===== src/rtl/midi_pkg.sv =====
// Shared MIDI constants and parser state encoding.
package midi_pkg;

  localparam logic [3:0] ST_NOTE_OFF = 4'h8;
  localparam logic [3:0] ST_NOTE_ON  = 4'h9;
  localparam logic [3:0] ST_CC       = 4'hB;

  localparam logic [7:0] SYSEX_START = 8'hF0;
  localparam logic [7:0] SYSEX_END   = 8'hF7;
  localparam logic [7:0] RT_MIN      = 8'hF8;

  localparam logic [1:0] P_IDLE  = 2'd0;
  localparam logic [1:0] P_D1    = 2'd1;
  localparam logic [1:0] P_D2    = 2'd2;
  localparam logic [1:0] P_SYSEX = 2'd3;

  // True for the channel-voice statuses this block acts on.
  function automatic logic is_voice(input logic [7:0] b);
    return (b[7:4] == ST_NOTE_OFF) || (b[7:4] == ST_NOTE_ON) || (b[7:4] == ST_CC);
  endfunction

endpackage


===== src/rtl/midi_repeat_timer.sv =====
// Per-direction step scheduler: step on press, then every REPEAT_DIV cycles while held.
module midi_repeat_timer #(
  parameter int REPEAT_DIV = 15000
) (
  input  logic clk,
  input  logic rst,
  input  logic press,
  input  logic held,
  input  logic freeze,
  output logic step
);

  localparam int CW = $clog2(REPEAT_DIV);

  logic [CW-1:0] cnt;

  // Freeze and release both park the counter at 0, so leaving freeze restarts the full period.
  always_ff @(posedge clk) begin
    if (rst) begin
      cnt  <= '0;
      step <= 1'b0;
    end else if (freeze || !held) begin
      cnt  <= '0;
      step <= 1'b0;
    end else if (press) begin
      cnt  <= '0;
      step <= 1'b1;
    end else if (cnt == CW'(REPEAT_DIV - 1)) begin
      cnt  <= '0;
      step <= 1'b1;
    end else begin
      cnt  <= cnt + 1'b1;
      step <= 1'b0;
    end
  end

endmodule


===== src/rtl/midi_game_sched.sv =====
// MIDI byte-stream parser feeding slider value, key hold state and paddle step pulses.
module midi_game_sched
  import midi_pkg::*;
#(
  parameter logic [3:0] CHAN       = 4'h0,
  parameter logic [6:0] CC_SLIDER  = 7'h4A,
  parameter logic [6:0] NOTE_LEFT  = 7'h53,
  parameter logic [6:0] NOTE_RIGHT = 7'h54,
  parameter int         REPEAT_DIV = 15000
) (
  input  logic       clk500kHz,
  input  logic       RST,
  input  logic       MIDI_RDY,
  input  logic [7:0] MIDI_BYTE,
  output logic [6:0] VALUE,
  output logic [7:0] CTRLNUM,
  output logic       EVT,
  output logic       LEFT_HELD,
  output logic       RIGHT_HELD,
  output logic       STEP_L,
  output logic       STEP_R
);

  logic [1:0] state, state_n;
  logic [7:0] status, status_n;
  logic [6:0] key, key_n;
  logic [6:0] value_n;
  logic [7:0] ctrl_n;
  logic       evt_n, held_l_n, held_r_n, note_on;
  logic       freeze;

  // Next-state of parser and event outputs for the byte presented this cycle.
  always_comb begin
    state_n  = state;
    status_n = status;
    key_n    = key;
    value_n  = VALUE;
    ctrl_n   = CTRLNUM;
    evt_n    = 1'b0;
    held_l_n = LEFT_HELD;
    held_r_n = RIGHT_HELD;
    note_on  = (status[7:4] == ST_NOTE_ON) && (MIDI_BYTE[6:0] != 7'd0);
    if (MIDI_RDY && (MIDI_BYTE < RT_MIN)) begin
      if (MIDI_BYTE[7]) begin
        if ((state == P_SYSEX) && (MIDI_BYTE == SYSEX_END)) begin
          state_n = P_IDLE;
        end else if (is_voice(MIDI_BYTE)) begin
          status_n = MIDI_BYTE;
          state_n  = P_D1;
        end else if (MIDI_BYTE == SYSEX_START) begin
          status_n = '0;
          state_n  = P_SYSEX;
        end else begin
          status_n = '0;
          state_n  = P_IDLE;
        end
      end else begin
        case (state)
          P_D1: begin
            key_n   = MIDI_BYTE[6:0];
            state_n = P_D2;
          end
          P_D2: begin
            state_n = P_D1;
            if (status[3:0] == CHAN) begin
              if (status[7:4] == ST_CC) begin
                if (key == CC_SLIDER) begin
                  value_n = MIDI_BYTE[6:0];
                  ctrl_n  = {1'b0, key};
                  evt_n   = 1'b1;
                end
              end else if (key == NOTE_LEFT) begin
                held_l_n = note_on;
                ctrl_n   = {1'b0, key};
                evt_n    = 1'b1;
              end else if (key == NOTE_RIGHT) begin
                held_r_n = note_on;
                ctrl_n   = {1'b0, key};
                evt_n    = 1'b1;
              end
            end
          end
          default: ;
        endcase
      end
    end
  end

  // Parser and output registers.
  always_ff @(posedge clk500kHz) begin
    if (RST) begin
      state      <= P_IDLE;
      status     <= '0;
      key        <= '0;
      VALUE      <= '0;
      CTRLNUM    <= '0;
      EVT        <= 1'b0;
      LEFT_HELD  <= 1'b0;
      RIGHT_HELD <= 1'b0;
    end else begin
      state      <= state_n;
      status     <= status_n;
      key        <= key_n;
      VALUE      <= value_n;
      CTRLNUM    <= ctrl_n;
      EVT        <= evt_n;
      LEFT_HELD  <= held_l_n;
      RIGHT_HELD <= held_r_n;
    end
  end

  // Frozen on the edge both become held and on the edge one leaves, so the survivor restarts from 0.
  assign freeze = (LEFT_HELD & RIGHT_HELD) | (held_l_n & held_r_n);

  midi_repeat_timer #(.REPEAT_DIV(REPEAT_DIV)) u_rep_l (
    .clk    (clk500kHz),
    .rst    (RST),
    .press  (held_l_n & ~LEFT_HELD),
    .held   (held_l_n),
    .freeze (freeze),
    .step   (STEP_L)
  );

  midi_repeat_timer #(.REPEAT_DIV(REPEAT_DIV)) u_rep_r (
    .clk    (clk500kHz),
    .rst    (RST),
    .press  (held_r_n & ~RIGHT_HELD),
    .held   (held_r_n),
    .freeze (freeze),
    .step   (STEP_R)
  );

endmodule


===== config.mk =====
export PLATFORM = asap7
export DESIGN_NAME = midi_game_sched
export DESIGN_NICKNAME = d
export VERILOG_FILES = /design/src/rtl/midi_pkg.sv /design/src/rtl/midi_repeat_timer.sv /design/src/rtl/midi_game_sched.sv
export SDC_FILE = /design/constraint.sdc
export NUM_CORES = 1
export LEC_CHECK = 0
export ABC_AREA = 1
export ABC_CLOCK_PERIOD_IN_PS = 560
export BUFFER_PORTS_ARGS = -buffer_cell BUFx4_ASAP7_75t_R
export CAP_MARGIN = 20
export CORE_ASPECT_RATIO = 1.4
export CORE_MARGIN = 1
export CORE_UTILIZATION = 50
export CORNER = WC
export DETAILED_ROUTE_END_ITERATION = 8
export GPL_ROUTABILITY_DRIVEN = 0
export PLACE_DENSITY = 0.79
export SLEW_MARGIN = 0
export SYNTH_ARGS = -nofsm -noshare
export SYNTH_HDL_FRONTEND = slang
export SYNTH_SLANG_ARGS = --single-unit

===== constraint.sdc =====
# times in ps, capacitances in fF
create_clock -name clk500kHz -period 560 [get_ports clk500kHz]
set_input_delay 28 -clock clk500kHz [delete_from_list [all_inputs] [get_ports clk500kHz]]
set_output_delay 28 -clock clk500kHz [all_outputs]
set_load 5 [all_outputs]

==> metrics.txt <==
reg2reg setup slack 55 ps; FP Rows 43; R2R Path Start state[1]$_SDFFE_PP0P_; I/O pin total 31; DRT Pass-1 Iters 4; Root Driver BUFx4; # setup viols final 0; ANT cells 0; most common flop cell mapped by yosys DFFHQNx1; DR iter-0 viols 16; pwr dens 3540 nW/um^2; RSZ-0062 raised after global routing no; total track usage 6.58%; Hold Path Sink CTRLNUM[2]$_SDFFE_PP0P_; clock sinks 63; internal power 0.152 mW; switch share 22.2%; Worst Path Required 624 ps; post-placement cell count 476; Final Cycle Share 90.2%; logic gate share of total power 5.8%; FMAX 1980 MHz; Layout Cells excl Fill 499; ANT nets after route 0; setup TNS 0 ps; Syn Area/Cell 0.129 um^2; Layout fillers 506; dpl hpwl 579 um; Slew Viols, Final 0; Cells after Synth 385; clock-pin slew on the worst setup and hold paths 32 ps; Max-slew headroom 42.2%; CP startpoint kind flop; sequential area share after synthesis 36.9%; peak supply drop 0.00168 V; TritonCTS clock tree built; M4 wire len 35 um; Die W 10.4 um; H-tree levels 3; Max-cap violations 0; M2 WL 254 um; Netlist cell types 27; IO Port Bufs 29; share of cells above drive strength 1 36.1%; vias in the first global route 2929; class of the most critical setup path reg -> reg; first-pass GRT wire length 1230 um; outcome complete, no violations; Inserted Clock Buffers 9; Worst Path Arrival 569 ps; Nets 419; M3 WL 416 um; HP Start RST; Design Area, Final 55.4 um^2; grt ovf 0; min cycle time layout 505 ps; worst skew pair latency 90 ps; Hold Fails Final Rpt 0; Placed Area 53.1 um^2; Post-Route WL 726 um; vias per inst 5.87; Worst Hold Depth 4; Hold Path Class in -> reg; Pleak 695 nW; crit path from state[1]$_SDFFE_PP0P_; core area 97.2 um^2; synth cell count leaders DFFHQNx1 (63), INVx1 (58), NOR2x1 (39); largest cells by area after synthesis DFFHQNx1 (37%), NOR2x1 (6.8%), NOR2x2 (5.9%); net switching power figure 0.0434 mW; DR WL/cell 1.45 um; cts repair resizes 0; r2r endpoint u_rep_l.cnt[13]$_SDFF_PP0_; Area Growth Syn to Fin 11.2%; starting density of the core 51.3%; cell taking the most area after synthesis DFFHQNx1; Yosys reg bits 63; DRC Markers 0; worst-margin pin slew 185 ps; part of the power in registers 54.4%; clock group share of total power 39.8%; Die Height 13.8 um; Max Root-Sink Buffers 2; Post-synth ARST share 0%; critical path peak fanout 13; number of synthesis warnings 1; Mapped Area 49.8 um^2; Yosys top cell area share 36.9%; full die area 144 um^2; Syn Nets 396; Worst Setup End Kind flop; most frequent cell after synthesis DFFHQNx1; routed vias 2928; worst r2r path cells 8; pin count of the biggest net entering global routing 27; Clock Skew 5.98 ps
## power groups by stage
stage	Combinational [mW]	Sequential [mW]	Clock, mW
2_1_floorplan	0.00870	0.111	0
3_3_place_gp	0.0106	0.111	0
3_5_place_dp	0.0107	0.111	0
4_1_cts	0.0109	0.107	0.0784
5_1_grt	0.0119	0.107	0.0818
6_report	0.0114	0.107	0.0779
## timing repair
action / in CTS / in global routing
setup buffers: 0 / 0
hold buffers: 2 / 5
setup endpoints to repair: 0 / 0
endpoints found under the hold margin: 5 / 5
## through the flow
stage	utilization [%]	hold WS, ps	power, mW	setup WS (ps)
2_1_floorplan	-	57.6	0.119	101
3_3_place_gp	54.7	62.8	0.121	71.0
3_5_place_dp	54.7	64.1	0.121	56.8
4_1_cts	56.6	0.757	0.196	52.1
5_1_grt	57.0	2.17	0.200	24.6
6_report	57.0	4.54	0.196	54.6
## critical path: stages, from the launching register on
cell and delay (ps):
DFFHQNx1 113, NOR2x2 42, NAND2x2 26, NOR2x2 29, NAND3x1 42, OAI21x1 27
AOI21x1 70, NAND3x2 93, AOI21x1 35
## flip-flops by register name, indices dropped and copies added, names as in the netlist, 2 cells and up
| register | flops |
|---|---|
| u_rep_r.cnt | 14 |
| u_rep_l.cnt | 14 |
| CTRLNUM | 7 |
| VALUE | 7 |
| key | 7 |
| status | 7 |
| state | 2 |
## area by class of cell
type	instances	area [um^2]	area share, %
tap	86	2.51	4.53
clock buffer	15	1.71	3.08
multi-input combinational	232	26.2	47.3
inverter	62	2.77	5.00
clock inverter	1	0.0729	0.132
sequential	63	18.4	33.2
tie	1	0.0437	0.0789
timing repair buffer	39	3.70	6.68
## layout by cell type, fill, tap and decap left out, types with 12 or more instances in the layout
| cell type | instances |
|---|---|
| AO21x1 | 12 |
| NOR2x2 | 20 |
| BUFx4 | 38 |
| INVx1 | 58 |
| DFFHQNx1 | 63 |
| AND2x2 | 14 |
| XOR2x2 | 16 |
| NAND2x1 | 32 |
| NOR2x1 | 39 |
| NAND3x1 | 13 |
| OA211x2 | 18 |
## worst max-delay path by stage
stage / to / slack [ps] / depth (start not counted)
final: u_rep_l.cnt[13]$_SDFF_PP0_ / 55 / 8
after global routing: u_rep_l.cnt[13]$_SDFF_PP0_ / 25 / 9
after CTS: u_rep_l.cnt[12]$_SDFF_PP0_ / 52 / 8
after detailed placement: u_rep_l.cnt[12]$_SDFF_PP0_ / 57 / 8
after global placement: u_rep_l.cnt[12]$_SDFF_PP0_ / 71 / 8
after floorplan: u_rep_r.cnt[13]$_SDFF_PP0_ / 101 / 9
## layer usage
layer  track usage [%]  share of wire [%]
M3                15.2                 57
M7                   0                  0
M4                1.87                4.8
M5                2.79                2.8
M2                11.9                 35
M6                   0                  0
## cell families (layout without fill, tap and decap cells)
family	after synthesis	count (layout)	synth area share, %
AO/OA/AOI/OAI	56	56	12.1
XOR/XNOR	19	19	6.11
buffers and inverters	89	117	10.4
flip-flops	63	63	36.9
other	1	1	0.0878
AND/OR/NAND/NOR	157	157	34.4
(Power assumes the default switching activity.)
